File: src/rtl/msg_pkg.sv
// Shared definitions for the message path: frame constants and the UART TX state encoding.
package msg_pkg;

  // Message framing bytes produced by msg_write and carried over the UART link.
  localparam logic [7:0]  MSG_HDR_WR      = 8'h5A;
  localparam logic [7:0]  MSG_HDR_RD      = 8'h5B;
  localparam logic [7:0]  MSG_TAIL_WR     = 8'hA5;
  localparam logic [7:0]  MSG_TAIL_RD     = 8'hA4;
  localparam int unsigned MSG_FRAME_BYTES = 10;

  // UART transmitter states; codes 6 and 7 are illegal and recover to StIdle.
  typedef enum logic [2:0] {
    StIdle  = 3'd0,
    StFetch = 3'd1,
    StLoad  = 3'd2,
    StStart = 3'd3,
    StData  = 3'd4,
    StStop  = 3'd5
  } tx_state_e;

  // Clocks per serial bit, truncating.
  function automatic int unsigned calc_baud_div(input int unsigned clk_hz,
                                                input int unsigned baud);
    return clk_hz / baud;
  endfunction

endpackage

File: src/rtl/uart_baud_cnt.sv
// Bit-period timer: counts 0..BAUD_DIV-1 while enabled and flags the terminal count.
module uart_baud_cnt #(
  parameter int unsigned BAUD_DIV = 868
) (
  input  logic clk,
  input  logic rst_n,
  input  logic clear,
  input  logic enable,
  output logic bit_end
);

  localparam int unsigned     CW   = (BAUD_DIV > 1) ? $clog2(BAUD_DIV) : 1;
  localparam logic [CW-1:0]   LAST = CW'(BAUD_DIV - 1);

  logic [CW-1:0] cnt;

  // Free-run within one bit period; clear has priority so a new frame starts at zero.
  always_ff @(posedge clk or negedge rst_n) begin
    if (!rst_n) begin
      cnt <= '0;
    end else if (clear) begin
      cnt <= '0;
    end else if (enable) begin
      if (cnt == LAST) begin
        cnt <= '0;
      end else begin
        cnt <= cnt + CW'(1);
      end
    end
  end

  assign bit_end = enable && !clear && (cnt == LAST);

endmodule

File: src/rtl/msg_uart_tx.sv
// Message TX FIFO drain: pops one byte at a time and sends it as UART 8N1, LSB first.
module msg_uart_tx
  import msg_pkg::*;
#(
  parameter int unsigned CLK_FREQ_HZ = 100_000_000,
  parameter int unsigned BAUD_RATE   = 115200,
  parameter int unsigned BAUD_DIV    = calc_baud_div(CLK_FREQ_HZ, BAUD_RATE)
) (
  input  logic        OPB_CLK,
  input  logic        OPB_RST_N,
  input  logic        TX_EN,
  input  logic        TX_FIFO_EMPTY,
  input  logic [7:0]  TX_FIFO_Q,
  output logic        TX_FIFO_RD,
  output logic        UART_TXD,
  output logic        TX_BUSY,
  output logic        TX_DONE,
  output logic [15:0] TX_BYTE_CNT
);

  tx_state_e   state;
  logic [7:0]  shift;
  logic [2:0]  bit_cnt;
  logic        txd;
  logic        done;
  logic [15:0] byte_cnt;

  logic        baud_clear;
  logic        baud_enable;
  logic        bit_end;

  // Timer restarts while loading so the start bit gets a full period.
  assign baud_clear  = (state == StLoad);
  assign baud_enable = (state == StStart) || (state == StData) || (state == StStop);

  uart_baud_cnt #(
    .BAUD_DIV (BAUD_DIV)
  ) u_baud_cnt (
    .clk     (OPB_CLK),
    .rst_n   (OPB_RST_N),
    .clear   (baud_clear),
    .enable  (baud_enable),
    .bit_end (bit_end)
  );

  // Transmit FSM with registered line, done strobe, shift register and byte counter.
  always_ff @(posedge OPB_CLK or negedge OPB_RST_N) begin
    if (!OPB_RST_N) begin
      state    <= StIdle;
      txd      <= 1'b1;
      shift    <= '0;
      bit_cnt  <= '0;
      done     <= 1'b0;
      byte_cnt <= '0;
    end else begin
      done <= 1'b0;
      case (state)
        StIdle: begin
          txd <= 1'b1;
          // Empty is only sampled here, so the FIFO can never be popped while empty.
          if (TX_EN && !TX_FIFO_EMPTY) begin
            state <= StFetch;
          end
        end
        StFetch: begin
          state <= StLoad;
        end
        StLoad: begin
          // FIFO read data is valid one cycle after the strobe.
          shift <= TX_FIFO_Q;
          txd   <= 1'b0;
          state <= StStart;
        end
        StStart: begin
          if (bit_end) begin
            txd     <= shift[0];
            bit_cnt <= '0;
            state   <= StData;
          end
        end
        StData: begin
          if (bit_end) begin
            shift   <= {1'b0, shift[7:1]};
            bit_cnt <= bit_cnt + 3'd1;
            if (bit_cnt == 3'd7) begin
              txd   <= 1'b1;
              state <= StStop;
            end else begin
              txd <= shift[1];
            end
          end
        end
        StStop: begin
          if (bit_end) begin
            done     <= 1'b1;
            byte_cnt <= byte_cnt + 16'd1;
            state    <= StIdle;
          end
        end
        default: begin
          txd   <= 1'b1;
          state <= StIdle;
        end
      endcase
    end
  end

  assign TX_FIFO_RD  = (state == StFetch);
  assign TX_BUSY     = (state != StIdle);
  assign UART_TXD    = txd;
  assign TX_DONE     = done;
  assign TX_BYTE_CNT = byte_cnt;

endmodule

File: config.mk
export PLATFORM = asap7
export DESIGN_NAME = msg_uart_tx
export DESIGN_NICKNAME = d
export VERILOG_FILES = /design/src/rtl/msg_pkg.sv /design/src/rtl/uart_baud_cnt.sv /design/src/rtl/msg_uart_tx.sv
export SDC_FILE = /design/constraint.sdc
export NUM_CORES = 1
export LEC_CHECK = 0
export BUFFER_PORTS_ARGS = -buffer_cell BUFx2_ASAP7_75t_R
export CAP_MARGIN = 15
export CORE_MARGIN = 1.2
export CORE_UTILIZATION = 50
export CORNER = TC
export CTS_CLUSTER_SIZE = 10
export DETAILED_ROUTE_END_ITERATION = 10
export GPL_TIMING_DRIVEN = 0
export PLACE_DENSITY_LB_ADDON = 0.3
export SYNTH_ARGS = -nofsm -noshare
export SYNTH_HDL_FRONTEND = slang
export SYNTH_SLANG_ARGS = --single-unit
File: constraint.sdc
# times in ps, capacitances in fF
create_clock -name OPB_CLK -period 470 [get_ports OPB_CLK]
set_clock_uncertainty 15 [all_clocks]
set_input_delay 70.5 -clock OPB_CLK [delete_from_list [all_inputs] [get_ports OPB_CLK]]
set_output_delay 70.5 -clock OPB_CLK [all_outputs]
set_load 2 [all_outputs]
File: asap7_excerpts/config.mk
# Excerpt of asap7/config.mk
# The design's config.mk overrides what is set with ?=.
export DONT_USE_CELLS          = *x1p*_ASAP7* *xp*_ASAP7*
export DONT_USE_CELLS          += SDF* ICG*
export MIN_ROUTING_LAYER       ?= M2
export MIN_CLK_ROUTING_LAYER   ?= M4
export MAX_ROUTING_LAYER       ?= M7
File: asap7_excerpts/tech.lef
# Excerpt of asap7/lef/asap7_tech_1x_201209.lef
LAYER M1
  TYPE ROUTING ;
  DIRECTION VERTICAL ;
  PITCH 0.036 ;
  WIDTH 0.018 ;
END M1
LAYER M2
  TYPE ROUTING ;
  DIRECTION HORIZONTAL ;
  WIDTH 0.018 ;
  PITCH 0.045 0.036 ;
END M2
LAYER M3
  TYPE ROUTING ;
  DIRECTION VERTICAL ;
  PITCH 0.036 ;
  WIDTH 0.018 ;
END M3
LAYER M4
  TYPE ROUTING ;
  DIRECTION HORIZONTAL ;
  PITCH 0.048 ;
  WIDTH 0.024 ;
END M4
LAYER M5
  TYPE ROUTING ;
  DIRECTION VERTICAL ;
  PITCH 0.048 ;
  WIDTH 0.024 ;
END M5
LAYER M6
  TYPE ROUTING ;
  DIRECTION HORIZONTAL ;
  PITCH 0.064 ;
  WIDTH 0.032 ;
END M6
LAYER M7
  TYPE ROUTING ;
  DIRECTION VERTICAL ;
  PITCH 0.064 ;
  WIDTH 0.032 ;
  TYPE ROUTING ;
  DIRECTION VERTICAL ;
END M7
# Excerpt of asap7/lef/asap7sc7p5t_28_R_1x_220121a.lef
SITE asap7sc7p5t
  CLASS CORE ;
  SIZE 0.054 BY 0.270 ;
END asap7sc7p5t
File: asap7_excerpts/setRC.tcl
# Excerpt of asap7/setRC.tcl
# kohm/um and fF/um, for estimates until the routed wires are extracted.
set_layer_rc -layer M2 -resistance 4.62311E-02 -capacitance 1.84542E-01
set_layer_rc -layer M3 -resistance 3.63251E-02 -capacitance 1.53955E-01
set_layer_rc -layer M4 -resistance 2.03083E-02 -capacitance 1.89434E-01
set_layer_rc -layer M5 -resistance 1.93005E-02 -capacitance 1.71593E-01
set_layer_rc -layer M6 -resistance 1.18619E-02 -capacitance 1.76146E-01
set_layer_rc -layer M7 -resistance 1.25311E-02 -capacitance 1.47030E-01
set_wire_rc -signal -resistance 3.23151E-02 -capacitance 1.73323E-01
set_wire_rc -clock -resistance 5.13971E-02 -capacitance 1.44549E-01
File: asap7_excerpts/cells.lib
/* An excerpt, not the whole library; the values are those that the flow read. It holds, for a
   selection of cell families, the type with the most total area after synthesis of the first run.
   It also covers part of the worst setup path after layout of the first run. Some of that path's
   arcs have their delay table, with only the index points near the path's slews and loads. Of an
   arc's conditions, only those that set its delay on the path are kept. Units and nominal
   conditions, the same in each file, are given once. Everything else is left out. */
/* asap7/lib/NLDM/asap7sc7p5t_SEQ_RVT_TT_nldm_220123.lib */
library (asap7sc7p5t_SEQ_RVT_TT_nldm_220123) {
  delay_model : table_lookup;
  capacitive_load_unit (1,ff);
  leakage_power_unit : "1pW";
  time_unit : "1ps";
  voltage_unit : "1V";
  nom_temperature : 25;
  nom_voltage : 0.7;
  operating_conditions (PVT_0P7V_25C) {
    process : 1;
    temperature : 25;
    voltage : 0.7;
  }
  lu_table_template (delay_template_7x7) {
    variable_1 : input_net_transition;
    variable_2 : total_output_net_capacitance;
  }
  cell (DFFASRHQNx1_ASAP7_75t_R) {
    area : 0.37908;
    leakage_power () {
      value : 288.555;
    }
    pin (QN) {
      direction : output;
      function : "IQN";
      max_capacitance : 46.08;
      timing () {
        related_pin : "CLK";
        timing_sense : non_unate;
        timing_type : rising_edge;
        cell_fall (delay_template_7x7) {
          index_1 ("10, 20, 40");
          index_2 ("2.88, 5.76, 11.52");
          values ( \
            "68.9454, 82.3745, 103.994", \
            "72.3062, 85.7377, 107.359", \
            "77.9739, 91.4094, 113.046" \
          );
        }
      }
    }
    pin (CLK) {
      direction : input;
      capacitance : 0.462899;
      rise_capacitance : 0.462899;
      fall_capacitance : 0.461096;
    }
    pin (D) {
      direction : input;
      capacitance : 0.561679;
      rise_capacitance : 0.561679;
      fall_capacitance : 0.558755;
    }
    pin (RESETN) {
      direction : input;
      capacitance : 0.73979;
      rise_capacitance : 0.73979;
      fall_capacitance : 0.737324;
    }
    pin (SETN) {
      direction : input;
      capacitance : 1.07945;
      rise_capacitance : 1.07724;
      fall_capacitance : 1.07945;
    }
    ff (IQN,IQNN) {
      clear : "!SETN";
      clocked_on : "CLK";
      next_state : "!D";
      preset : "!RESETN";
    }
  }
}
/* asap7/lib/NLDM/asap7sc7p5t_SIMPLE_RVT_TT_nldm_211120.lib.gz */
library (asap7sc7p5t_SIMPLE_RVT_TT_nldm_211120) {
  lu_table_template (delay_template_7x7_x1) {
    variable_1 : input_net_transition;
    variable_2 : total_output_net_capacitance;
  }
  cell (NAND2x1_ASAP7_75t_R) {
    area : 0.08748;
    leakage_power () {
      value : 91.2355;
    }
    pin (Y) {
      direction : output;
      function : "(!A) + (!B)";
      max_capacitance : 46.08;
    }
    pin (A) {
      direction : input;
      capacitance : 0.990183;
      rise_capacitance : 0.990183;
      fall_capacitance : 0.953971;
    }
    pin (B) {
      direction : input;
      capacitance : 0.990331;
      rise_capacitance : 0.988843;
      fall_capacitance : 0.990331;
    }
  }
  cell (OR3x1_ASAP7_75t_R) {
    area : 0.08748;
    leakage_power () {
      value : 98.7865;
    }
    pin (Y) {
      direction : output;
      function : "(A) + (B) + (C)";
      max_capacitance : 46.08;
    }
    pin (A) {
      direction : input;
      capacitance : 0.591509;
      rise_capacitance : 0.591509;
      fall_capacitance : 0.589412;
    }
    pin (B) {
      direction : input;
      capacitance : 0.553062;
      rise_capacitance : 0.541743;
      fall_capacitance : 0.553062;
    }
    pin (C) {
      direction : input;
      capacitance : 0.553348;
      rise_capacitance : 0.540973;
      fall_capacitance : 0.553348;
    }
  }
  cell (OR4x1_ASAP7_75t_R) {
    area : 0.10206;
    pin (Y) {
      direction : output;
      function : "(A) + (B) + (C) + (D)";
      max_capacitance : 46.08;
      timing () {
        related_pin : "C";
        timing_sense : positive_unate;
        timing_type : combinational;
        cell_fall (delay_template_7x7_x1) {
          index_1 ("40, 80");
          index_2 ("1.44, 2.88, 5.76");
          values ( \
            "46.9748, 53.553, 64.5761", \
            "53.1594, 59.9944, 71.2785" \
          );
        }
      }
      timing () {
        related_pin : "D";
        timing_sense : positive_unate;
        timing_type : combinational;
        cell_fall (delay_template_7x7_x1) {
          index_1 ("20, 40");
          index_2 ("1.44, 2.88, 5.76");
          values ( \
            "43.6281, 50.2253, 61.2706", \
            "47.0284, 53.5922, 64.6341" \
          );
        }
      }
    }
    pin (A) {
      direction : input;
      capacitance : 0.596175;
      rise_capacitance : 0.596175;
      fall_capacitance : 0.592498;
    }
    pin (B) {
      direction : input;
      capacitance : 0.551855;
      rise_capacitance : 0.541074;
      fall_capacitance : 0.551855;
    }
    pin (C) {
      direction : input;
      capacitance : 0.547777;
      rise_capacitance : 0.537029;
      fall_capacitance : 0.547777;
    }
    pin (D) {
      direction : input;
      capacitance : 0.567232;
      rise_capacitance : 0.554792;
      fall_capacitance : 0.567232;
    }
  }
  cell (OR5x1_ASAP7_75t_R) {
    area : 0.11664;
    pin (Y) {
      direction : output;
      function : "(A) + (B) + (C) + (D) + (E)";
      max_capacitance : 46.08;
      timing () {
        related_pin : "E";
        timing_sense : positive_unate;
        timing_type : combinational;
        cell_fall (delay_template_7x7_x1) {
          index_1 ("20, 40");
          index_2 ("1.44, 2.88");
          values ( \
            "52.9409, 60.2208", \
            "56.1852, 63.4548" \
          );
        }
      }
    }
    pin (A) {
      direction : input;
      capacitance : 0.516661;
      rise_capacitance : 0.516661;
      fall_capacitance : 0.515297;
    }
    pin (B) {
      direction : input;
      capacitance : 0.469667;
      rise_capacitance : 0.458156;
      fall_capacitance : 0.469667;
    }
    pin (C) {
      direction : input;
      capacitance : 0.468006;
      rise_capacitance : 0.456165;
      fall_capacitance : 0.468006;
    }
    pin (D) {
      direction : input;
      capacitance : 0.468636;
      rise_capacitance : 0.457041;
      fall_capacitance : 0.468636;
    }
    pin (E) {
      direction : input;
      capacitance : 0.505944;
      rise_capacitance : 0.493509;
      fall_capacitance : 0.505944;
    }
  }
  cell (XNOR2x1_ASAP7_75t_R) {
    area : 0.17496;
    pin (Y) {
      direction : output;
      function : "(A * B) + (!A * !B)";
      max_capacitance : 46.08;
      timing () {
        related_pin : "B";
        timing_sense : negative_unate;
        timing_type : combinational;
        when : "!A";
        cell_rise (delay_template_7x7_x1) {
          index_1 ("10, 20, 40, 80");
          index_2 ("0.72, 1.44, 2.88");
          values ( \
            "11.5028, 14.4283, 20.1253", \
            "13.9732, 17.0987, 22.7931", \
            "17.5456, 21.2578, 27.8276", \
            "22.6463, 27.2954, 35.4204" \
          );
        }
      }
    }
    pin (A) {
      direction : input;
      capacitance : 1.51956;
      rise_capacitance : 1.48636;
      fall_capacitance : 1.51956;
    }
    pin (B) {
      direction : input;
      capacitance : 1.51635;
      rise_capacitance : 1.50544;
      fall_capacitance : 1.51635;
    }
  }
  cell (XNOR2x2_ASAP7_75t_R) {
    area : 0.16038;
    leakage_power () {
      value : 236.537;
    }
    pin (Y) {
      direction : output;
      function : "(A * B) + (!A * !B)";
      max_capacitance : 92.16;
    }
    pin (A) {
      direction : input;
      capacitance : 0.972655;
      rise_capacitance : 0.968393;
      fall_capacitance : 0.972655;
    }
    pin (B) {
      direction : input;
      capacitance : 0.940348;
      rise_capacitance : 0.940348;
      fall_capacitance : 0.83577;
    }
  }
}
* The excerpt's cells in the synthesized netlist of the first run *
instances and area
  cell type         number  area of all instances (µm²)
  DFFASRHQNx1       42      15.921
  XNOR2x2           15      2.406
  NAND2x1           19      1.662
  OR3x1             18      1.575
  OR4x1             9       0.919
  OR5x1             6       0.700
  XNOR2x1           1       0.175
  other types (19)  127     10.906
  all cells         237     34.263

* Cell delays on the worst setup path of the routed design of the first run *
Loads are pin plus wire capacitance. Wire resistance can move a delay away from a plain table lookup.

launch
  path type = register to register
  clock arrival at the launching flip-flop = 52.8 ps

arcs
  cell type    timing arc  transitions  wire delay to the input (ps)  slew at the input (ps)  load (fF)  arc delay (ps)
  DFFASRHQNx1  CLK->QN     rise->fall   0.0                           35.8                    4.92       86.0
  OR4x1        C->Y        fall->fall   0.5                           54.1                    2.60       54.4
  OR4x1        D->Y        fall->fall   0.2                           28.1                    2.06       47.7
  OR4x1        D->Y        fall->fall   0.2                           24.3                    3.81       54.3
  OR5x1        E->Y        fall->fall   0.5                           36.5                    1.53       56.1
  XNOR2x1      B->Y        fall->rise   0.1                           22.6                    0.64       14.1

at the end point
  arrival = 367.0 ps
  required time = 491.2 ps
  setup slack = 124.1 ps

==> out/results.tsv, run 1 <==
stage	metric	value	unit
status	status	finished, final reports clean	
synth	synth_top_area_share	46.5	%
floorplan	die_area	114	sq um
synth	syn-mean-instance-area	0.145	sq um
cells_and_area	layout-drive-gt1-share	32.3	%
floorplan	io_pins	32	
pwr	powerDensity	5810	nW/um^2
worst_hold_path	min_path_type	in -> async	
synth	async_flop_share	100	%
floorplan	initial_utilization	51.5	%
grt	grt_pass1_wl	980	um
placed_design	place.gp.congestion	0.524	
grt	first_global_vias	2135	
sta	fin_crit	346	ps
synth	syn_area	34.3	sq um
cells_and_area	num-fill-cells	370	
placed_design	port_buffers	31	
detailed_routing	num_vias	2325	
clock_tree	cts_tree	built	
cells_and_area	final_nets	328	
sta	slew_viol_final	0	
grt	grt_start_max_net_pins	43	
synth	ys_warn_count	1	
clock_tree	cts_setup_buffers	0	
clock_tree	cts_num_sinks	42	
pwr	ir_worst_vdd	1.69	mV
floorplan	die_w	10.7	um
synth	netlist_instances	237	
detailed_routing	wl	582	um
clock_tree	clk_path_buf_depth	2	
synth	synth-main-ff-cell	DFFASRHQNx1	
synth	yosysTopAreaCell	DFFASRHQNx1	
clock_tree	h-tree-depth	2	
detailed_routing	drc	0	
floorplan	core_region_area	66.5	sq um
clock_tree	post_cts_resized	0	
worst_setup_path	critPathCaptureType	register	
worst_setup_path	crit_required	491	ps
worst_setup_path	crit_fanout	6	
detailed_routing	dr.pass1.iters	2	
sta	max_clock_freq	2.89	GHz
clock_tree	root_buffer	BUFx2	
synth	synth-seq-cells	42	
pwr	power.leakage	0.0299	uW
detailed_routing	post_drt_wl_per_cell	1.55	um
placed_design	dpl.hpwl	433	um
sta	timing_worst_slew_pin_value	203	ps
clock_tree	path_clk_slew	37	ps
synth	yosysMostFrequentCell	DFFASRHQNx1	
clock_tree	clock_latency	54	ps
detailed_routing	avgViaCountPerCell	6.18	
sta	setup_viol	0	
detailed_routing	first_iter_violations	39	
cells_and_area	antenna-diode-count	0	
sta	hold_violations	0	
sta	min_period_over_period	73.6	%
synth	synthTopCellsByCount	DFFASRHQNx1 (42), INVx1 (30), NAND2x1 (19)	
sta	tns	0	ps
worst_setup_path	startpoint_type	register	
job	cap_violations	0	
synth	yosysSeqAreaShare	46.5	%
worst_setup_path	r2r_cells	5	
grt	grt_usage	6.65	%
sta	slew_headroom	36.5	%
cells_and_area	syn_to_final_growth	18.5	%
worst_setup_path	worstSetupPathType	reg -> reg	
sta	holdWs	24.4	ps
detailed_routing	drtAntennaViolNets	0	
synth	synth.area.top_cells	DFFASRHQNx1 (46%), XNOR2x2 (7.0%), NAND2x1 (4.9%), OR3x1 (4.6%), AO21x1 (3.8%)	
floorplan	die_y	10.7	um
synth	synth_cell_types	26	
clock_tree	ctsHoldBuffers	0	
clock_tree	numCtsBuffers	5	
grt	overflow	0	
floorplan	rows	30	
sta	rsz0062_at_grt	false	
worst_setup_path	arrival	367	ps
## sequential cells by signal, summed over array words and instances (netlist names)
name            cells
u_baud_cnt.cnt     10
TX_BYTE_CNT        16
UART_TXD            1
state               3
TX_DONE             1
bit_cnt             3
shift               8
## final timing paths
check,startpoint,to,slack [ps]
worst min register to register,bit_cnt[2],bit_cnt[2],44
min in group OPB_CLK,TX_FIFO_Q[7],shift[7],32
worst min-delay path,OPB_RST_N,shift[1],24
worst max-delay path,u_baud_cnt.cnt[0],TX_BYTE_CNT[15],124
max in group asynchronous,OPB_RST_N,UART_TXD,341
worst max register to register,u_baud_cnt.cnt[0],TX_BYTE_CNT[15],124
## final cells by class
type                            count  area, sq um  share of cell area [%]
Buffer                              9        0.656                    1.62
Clock buffer                        6        0.437                    1.08
Clock inverter                      1       0.0875                   0.216
Inverter                           30         1.31                    3.23
Multi-Input combinational cell    155         16.3                    40.2
Sequential cell                    42         15.9                    39.2
Tap cell                           60         1.75                    4.31
Tie cell                           42         1.84                    4.53
Timing Repair Buffer               31         2.26                    5.57
## report_power, final
| part | switching (uW) | internal, uW | total, uW |
|---|---|---|---|
| Combinational | 28.9 | 41.0 | 69.9 |
| Clock | 33.4 | 14.0 | 47.4 |
| Sequential | 17.7 | 101 | 119 |
## cells in the final DEF, fill, tap and decap left out, types with 2 or more instances in the layout
cell type,n
AND2x2,8
AND3x1,6
AND4x1,2
AO21x1,15
BUFx2,46
DFFASRHQNx1,42
INVx1,30
NAND2x1,19
NOR2x1,15
OA211x2,6
OA21x2,12
OAI21x1,5
OR2x2,8
OR3x1,18
OR4x1,9
OR5x1,6
TIEHIx1,42
XNOR2x2,15
XOR2x2,4
## critical path: stages (launching register included)
cell and delay [ps]:
DFFASRHQNx1 86, OR4x1 54, OR4x1 48, OR4x1 54, OR5x1 56, XNOR2x1 14
## layer usage
layer | global-route usage [%] | part of all wire (%) | wire length (um) | vias up
M6 | 0 | 0 | 0 | 0
M7 | 0 | 0 | 0 | -
M3 | 12.8 | 48 | 282 | 116
M5 | 2.12 | 3.8 | 22 | 0
M4 | 2.47 | 8.4 | 49 | 27
M1 | - | - | - | 904
M2 | 15.3 | 39 | 227 | 1278
## logic make-up (layout without fill, tap and decap cells)
group                     Yosys count  in the layout  synth area share (%)
and+or+nand+nor                    92             92                  24.7
other                               1             42                 0.128
buffers and inverters              39             77                  5.74
xor gates and xnor gates           20             20                  9.40
AOI/OAI and AO/OA                  43             43                  13.6
DFF                                42             42                  46.5
## per-stage QoR
step / util [%] / area (sq um) / worst slack, ps / instances / power, uW
after floorplan: - / 36.1 / 139 / 278 / 181
after global placement: 60.3 / 40.1 / 127 / 369 / 190
after detailed placement: 60.3 / 40.1 / 127 / 369 / 191
after CTS: 61.1 / 40.6 / 123 / 376 / 237
after global routing: 61.1 / 40.6 / 112 / 376 / 246
final: 61.1 / 40.6 / 124 / 376 / 236
No activity file was read; power rests on OpenSTA's default activity.
==> inputs of run 2 (changes only) <==
==> constraint.sdc (replaced) <==
# times in ps, capacitances in fF
create_clock -name OPB_CLK -period 290 [get_ports OPB_CLK]
set_clock_uncertainty 15 [all_clocks]
set_input_delay 43.5 -clock OPB_CLK [delete_from_list [all_inputs] [get_ports OPB_CLK]]
set_output_delay 43.5 -clock OPB_CLK [all_outputs]
set_load 2 [all_outputs]
==> out/results.tsv, run 2 (synthesis results as in run 1) <==
stage	metric	value	unit	change
worst_setup_path	crit_fanout	4		was 6
worst_setup_path	crit_chain	OR4x1, OR4x1, OR4x1, OR5x1, XNOR2x1		unchanged
grt	first_global_vias	2310		was 2135
pwr	powerDensity	9860	nW/um^2	was 5810 nW/um^2
pwr	power.leakage	0.0373	uW	was 0.0299 uW
placed_design	place.gp.congestion	0.540		was 0.524
clock_tree	cts_tree	built		unchanged
worst_setup_path	startpoint_type	register		unchanged
sta	holdWs	-0.0266	ps	was 24.4 ps
floorplan	initial_utilization	51.5	%	unchanged
floorplan	die_y	10.7	um	unchanged
worst_setup_path	slowest_delay	79	ps	was 86 ps
job	cap_violations	0		unchanged
cells_and_area	syn_to_final_growth	28.4	%	was 18.5%
clock_tree	root_buffer	BUFx2		unchanged
cells_and_area	antenna-diode-count	0		unchanged
clock_tree	h-tree-depth	2		unchanged
pwr	pwr-share-clk	23.7	%	was 20.1%
clock_tree	cts_num_sinks	42		unchanged
clock_tree	clock_latency	56	ps	was 54 ps
worst_setup_path	cp_slowest_cell	DFFASRHQNx1		unchanged
worst_hold_path	min_path_type	in -> async		unchanged
pwr	p_switching	141	uW	was 80.0 uW
detailed_routing	wl	631	um	was 582 um
clock_tree	path_clk_slew	41	ps	was 37 ps
sta	hold_violations	2		was 0
floorplan	rows	30		unchanged
grt	grt_usage	7.12	%	was 6.65%
floorplan	io_pins	32		unchanged
sta	slew_viol_final	0		unchanged
detailed_routing	first_iter_violations	42		was 39
sta	timing_worst_slew_pin_value	196	ps	was 203 ps
worst_setup_path	crit_family	simple AND/OR/NAND/NOR gates		unchanged
floorplan	die_area	114	sq um	unchanged
grt	grt_start_max_net_pins	43		unchanged
floorplan	core_region_area	66.5	sq um	unchanged
pwr	switching_share	32.5	%	was 33.9%
detailed_routing	drc	0		unchanged
cells_and_area	layout-drive-gt1-share	40.0	%	was 32.3%
sta	finalWorstSetupSlack	-22.3	ps	was 124 ps
cells_and_area	largest_register_ff_count	16		unchanged
pwr	seqPwrFrac	43.4	%	was 50.3%
worst_setup_path	critical_path.startpoint	u_baud_cnt.cnt[1]		was u_baud_cnt.cnt[0]
pwr	ir_worst_vdd	2.66	mV	was 1.69 mV
sta	max_clock_freq	3.20	GHz	was 2.89 GHz
sta	tns	-267	ps	was 0 ps
worst_setup_path	crit-reg2reg-launch	u_baud_cnt.cnt[1]		was u_baud_cnt.cnt[0]
grt	grt_pass1_wl	1050	um	was 980 um
cells_and_area	final_nets	351		was 328
placed_design	dpl.hpwl	450	um	was 433 um
pwr	combPwrFrac	32.9	%	was 29.6%
detailed_routing	dr.pass1.iters	4		was 2
grt	overflow	0		unchanged
clock_tree	numCtsBuffers	5		unchanged
detailed_routing	avgViaCountPerCell	6.22		was 6.18
detailed_routing	num_vias	2489		was 2325
worst_setup_path	critPathBufInv	0		unchanged
worst_setup_path	worstSetupPathType	reg -> reg		unchanged
status	violations	hold timing, setup timing		
floorplan	die_w	10.7	um	unchanged
sta	setup_viol	25		was 0
worst_setup_path	crit_required	313	ps	was 491 ps
worst_setup_path	critPathCaptureType	register		unchanged
status	status	finished, violations left		was finished, final reports clean
worst_setup_path	arrival	335	ps	was 367 ps
clock_tree	clk_path_buf_depth	2		unchanged
sta	slew_headroom	38.6	%	was 36.5%
worst_setup_path	crit_top_cell	OR4x1		unchanged
detailed_routing	post_drt_wl_per_cell	1.58	um	was 1.55 um
pwr	internal-power	293	uW	was 156 uW
cells_and_area	layout_common_cells	DFFASRHQNx1 (42), TIEHIx1 (42), BUFx2 (39)		was BUFx2 (46), DFFASRHQNx1 (42), TIEHIx1 (42)
sta	min_period_over_period	108	%	was 73.6%
placed_design	port_buffers	31		unchanged
detailed_routing	drtAntennaViolNets	0		unchanged
sta	fin_crit	312	ps	was 346 ps
placed_design	dpl_worst_slack	-40.7	ps	was 127 ps
sta	rsz0062_at_grt	true		was false
## run 2: power groups by stage
stage / combinational [uW] / clock [uW] / sequential (uW)
after global routing: 150 / 109 / 191
final: 143 / 103 / 189
after detailed placement: 113 / 0 / 198
after CTS: 136 / 105 / 186
after global placement: 111 / 0 / 197
after floorplan: 99.6 / 0 / 193
## run 2: stage by stage
stage / util, % / std cells / hold slack (ps) / power [uW] / area, sq um
6_report: 66.2 / 400 / -0.0266 / 434 / 44.0
3_5_place_dp: 60.3 / 369 / 45.4 / 311 / 40.1
5_1_grt: 66.2 / 400 / 2.46 / 450 / 44.0
3_3_place_gp: 60.3 / 369 / 44.5 / 308 / 40.1
4_1_cts: 64.6 / 393 / 1.25 / 427 / 42.9
2_1_floorplan: - / 278 / 1.83 / 293 / 36.1
## run 2: cell type report
class,instances,area [sq um]
fillers,353,22.5
multi-input cells,155,16.7
flip-flops and latches,42,15.9
repair buffers,54,4.36
tie cells,42,1.84
well taps,60,1.75
inverters,30,1.36
plain buffers,9,1.21
clock buffers,7,0.744
clock inverters,1,0.0875
## run 2: routing by layer
layer	wire length [um]	vias to the layer above	track usage, %	share of wire, %
M1	-	952	-	-
M2	234	1372	16.4	37
M3	309	135	13.9	49
M4	61	30	2.04	9.7
M5	26	0	2.42	4.1
M6	0	0	0	0
M7	0	-	0	0
## run 2: repair_timing
item / in CTS / in global routing
resized for setup: 19 / 9
pin swaps: 21 / 9
gates cloned: 2 / 0
setup buffers: 14 / 6
hold buffers: 0 / 1
endpoints found under the hold margin: 0 / 1
endpoints found under the setup margin: 35 / 32
## run 2: worst reg2reg max path, stage by stage (launching register included)
cell	delay (ps)
DFFASRHQNx1	79
OR4x1	53
OR4x1	45
OR4x1	44
OR5x1	45
XNOR2x1	14
## run 2: worst paths after layout
check	cells past startpoint	endpoint	slack, ps
min reg2reg	1	bit_cnt[2]	43
min in group OPB_CLK	3	shift[1]	5
max reg2reg	5	TX_BYTE_CNT[15]	-22
min	1	state[1]	-0.03
max	5	TX_BYTE_CNT[15]	-22
max in group asynchronous	1	UART_TXD	187
==> inputs of run 3 (changes only) <==
--- a/config.mk
+++ b/config.mk
@@ -7,8 +7,10 @@
 export LEC_CHECK = 0
 export BUFFER_PORTS_ARGS = -buffer_cell BUFx2_ASAP7_75t_R
 export CAP_MARGIN = 15
+export CELL_PAD_IN_SITES_DETAIL_PLACEMENT = 1
+export CELL_PAD_IN_SITES_GLOBAL_PLACEMENT = 2
 export CORE_MARGIN = 1.2
-export CORE_UTILIZATION = 50
+export CORE_UTILIZATION = 36
 export CORNER = TC
 export CTS_CLUSTER_SIZE = 10
 export DETAILED_ROUTE_END_ITERATION = 10
==> out/results.tsv, run 3 (synthesis results as in run 1) <==
stage	metric	value	unit	change
status	status	finished, violations left		unchanged
status	violations	setup timing		was hold timing, setup timing
sta	hold_violations	0		was 2
floorplan	die_w	12.2	um	was 10.7 um
detailed_routing	drc	0		unchanged
clock_tree	ctsHoldBuffers	0		unchanged
worst_hold_path	worstHoldEndpoint	shift[7]		
sta	fin_crit	307	ps	was 312 ps
clock_tree	clock_latency	55	ps	was 56 ps
worst_setup_path	crit-reg2reg-launch	u_baud_cnt.cnt[4]		was u_baud_cnt.cnt[1]
grt	first_global_vias	2443		was 2310
pwr	ir_worst_vdd	2.73	mV	was 2.66 mV
detailed_routing	wl_m2	293	um	was 234 um
placed_design	port_buffers	31		unchanged
worst_hold_path	min-delay-start	TX_FIFO_Q[7]		
worst_setup_path	crit_top_cell	OR5x1		was OR4x1
pwr	p_switching	141	uW	about the same
cells_and_area	layout_common_cells	DFFASRHQNx1 (42), TIEHIx1 (42), BUFx2 (37)		was DFFASRHQNx1 (42), TIEHIx1 (42), BUFx2 (39)
detailed_routing	top_layer	M5		unchanged
floorplan	initial_utilization	37.5	%	was 51.5%
worst_hold_path	hold_depth	3		
sta	holdWs	2.59	ps	was -0.0266 ps
placed_design	dpl.hpwl	485	um	was 450 um
cells_and_area	utilization	50.3	%	was 66.2%
cells_and_area	largest_register_ff_count	16		unchanged
detailed_routing	post_drt_wl_per_cell	1.69	um	was 1.58 um
worst_setup_path	startpoint_type	register		unchanged
sta	setup_viol	20		was 25
pwr	powerDensity	9140	nW/um^2	was 9860 nW/um^2
cells_and_area	num-fill-cells	634		was 353
pwr	switching_share	33.6	%	was 32.5%
clock_tree	numCtsBuffers	5		unchanged
sta	finalWorstSetupSlack	-16.8	ps	was -22.3 ps
worst_setup_path	crit_chain	NAND2x1, OR5x1, OR4x1, OR5x1, XNOR2x2		was OR4x1, OR4x1, OR4x1, OR5x1, XNOR2x1
worst_setup_path	crit_fanout	6		was 4
cells_and_area	antenna-diode-count	0		unchanged
sta	min_period_over_period	106	%	was 108%
placed_design	place.gp.congestion	0.540		about the same
pwr	power.leakage	0.0416	uW	was 0.0373 uW
sta	rsz0062_at_grt	true		unchanged
floorplan	rows	35		was 30
grt	grt_start_max_net_pins	43		unchanged
cells_and_area	multiInputGateArea	16.9	sq um	was 16.7 sq um
worst_setup_path	crit_required	316	ps	was 313 ps
pwr	combPwrFrac	35.9	%	was 32.9%
grt	grt_usage	5.90	%	was 7.12%
floorplan	die_area	148	sq um	was 114 sq um
detailed_routing	dr.pass1.iters	3		was 4
detailed_routing	avgViaCountPerCell	5.98		was 6.22
detailed_routing	wl	720	um	was 631 um
clock_tree	path_clk_slew	39	ps	was 41 ps
job	cap_violations	0		unchanged
worst_setup_path	worstSetupPathType	reg -> reg		unchanged
cells_and_area	regArea	15.9	sq um	unchanged
detailed_routing	num_vias	2549		was 2489
worst_setup_path	critPathBufInv	0		unchanged
floorplan	io_pins	32		unchanged
worst_setup_path	critPathCaptureType	register		unchanged
worst_setup_path	crit_family	simple AND/OR/NAND/NOR gates		unchanged
placed_design	dpl_worst_slack	-42.9	ps	was -40.7 ps
grt	grt_pass1_wl	1150	um	was 1050 um
cells_and_area	final_nets	367		was 351
floorplan	die_y	12.2	um	was 10.7 um
pwr	seqPwrFrac	44.5	%	was 43.4%
clock_tree	cts_num_sinks	42		unchanged
sta	timing_worst_slew_pin_value	190	ps	was 196 ps
sta	slew_headroom	40.6	%	was 38.6%
cells_and_area	layout-drive-gt1-share	43.3	%	was 40.0%
worst_setup_path	regToRegEndpoint	TX_BYTE_CNT[9]		was TX_BYTE_CNT[15]
worst_setup_path	arrival	333	ps	was 335 ps
worst_setup_path	r2r_cells	5		unchanged
sta	max_clock_freq	3.26	GHz	was 3.20 GHz
floorplan	core_region_area	91.3	sq um	was 66.5 sq um
grt	overflow	0		unchanged
cells_and_area	syn_to_final_growth	34.2	%	was 28.4%
clock_tree	clk_path_buf_depth	2		unchanged
clock_tree	h-tree-depth	2		unchanged
clock_tree	root_buffer	BUFx2		unchanged
pwr	pwr-share-clk	19.6	%	was 23.7%
worst_setup_path	r2r_slack	-17	ps	was -22 ps
clock_tree	cts_tree	built		unchanged
pwr	internal-power	279	uW	was 293 uW
worst_setup_path	slowest_delay	71	ps	was 79 ps
detailed_routing	drtAntennaViolNets	0		unchanged
sta	slew_viol_final	0		unchanged
detailed_routing	wl_m4	41	um	was 61 um
detailed_routing	first_iter_violations	77		was 42
worst_setup_path	cp_slowest_cell	DFFASRHQNx1		unchanged
detailed_routing	wl_m3	360	um	was 309 um
worst_hold_path	min_path_type	in -> reg		was in -> async
==> run 3: repair_timing <==
item | CTS | global route
setup buffers | 19 | 19
setup endpoints to repair | 35 | 32
pin swaps | 21 | 8
cloned | 1 | 0
resized for setup | 26 | 8
==> run 3: layout make-up <==
cell class,instances,share of cell area (%)
Buffer,9,2.66
Tap cell,70,4.44
Multi-Input combinational cell,155,36.8
Tie cell,42,4.00
Inverter,30,2.95
Timing Repair Buffer,70,13.3
Clock buffer,7,1.11
Clock inverter,1,0.159
Sequential cell,42,34.6
==> run 3: tightest hold or removal path: stages <==
cell,delay [ps]
BUFx2,15
AND4x1,17
AO21x1,18
==> run 3: worst max-delay path by stage <==
stage	cells past startpoint	slack [ps]	start	endpoint
after floorplan	5	-26	u_baud_cnt.cnt[0]	TX_BYTE_CNT[15]
after global placement	5	-45	u_baud_cnt.cnt[0]	TX_BYTE_CNT[15]
after detailed placement	5	-43	u_baud_cnt.cnt[0]	TX_BYTE_CNT[15]
after CTS	5	-28	u_baud_cnt.cnt[4]	TX_BYTE_CNT[9]
after global routing	5	-25	u_baud_cnt.cnt[0]	TX_BYTE_CNT[15]
final	5	-17	u_baud_cnt.cnt[4]	TX_BYTE_CNT[9]
==> run 3: routing by layer <==
metal  up-vias  track usage, %
M1         983               -
M2        1447            13.4
M3          96            11.8
M4          23            1.66
M5           0            1.93
M6           0               0
M7           -               0
==> run 3: power groups by stage <==
| stage | Clock, uW | Sequential [uW] | Combinational [uW] |
|---|---|---|---|
| 5_1_grt | 89.4 | 190 | 158 |
| 6_report | 82.4 | 187 | 151 |
| 3_3_place_gp | 0 | 197 | 112 |
| 4_1_cts | 84.1 | 188 | 136 |
| 3_5_place_dp | 0 | 198 | 113 |
| 2_1_floorplan | 0 | 193 | 99.6 |
==> run 3: through the flow <==
step | cell area, sq um | total power [uW] | cells | TNS [ps]
final | 46.0 | 420 | 426 | -129
after global routing | 46.0 | 437 | 426 | -323
after CTS | 43.8 | 408 | 407 | -254
after detailed placement | 40.4 | 311 | 379 | -559
after global placement | 40.4 | 309 | 379 | -573
after floorplan | 36.1 | 293 | 278 | -107
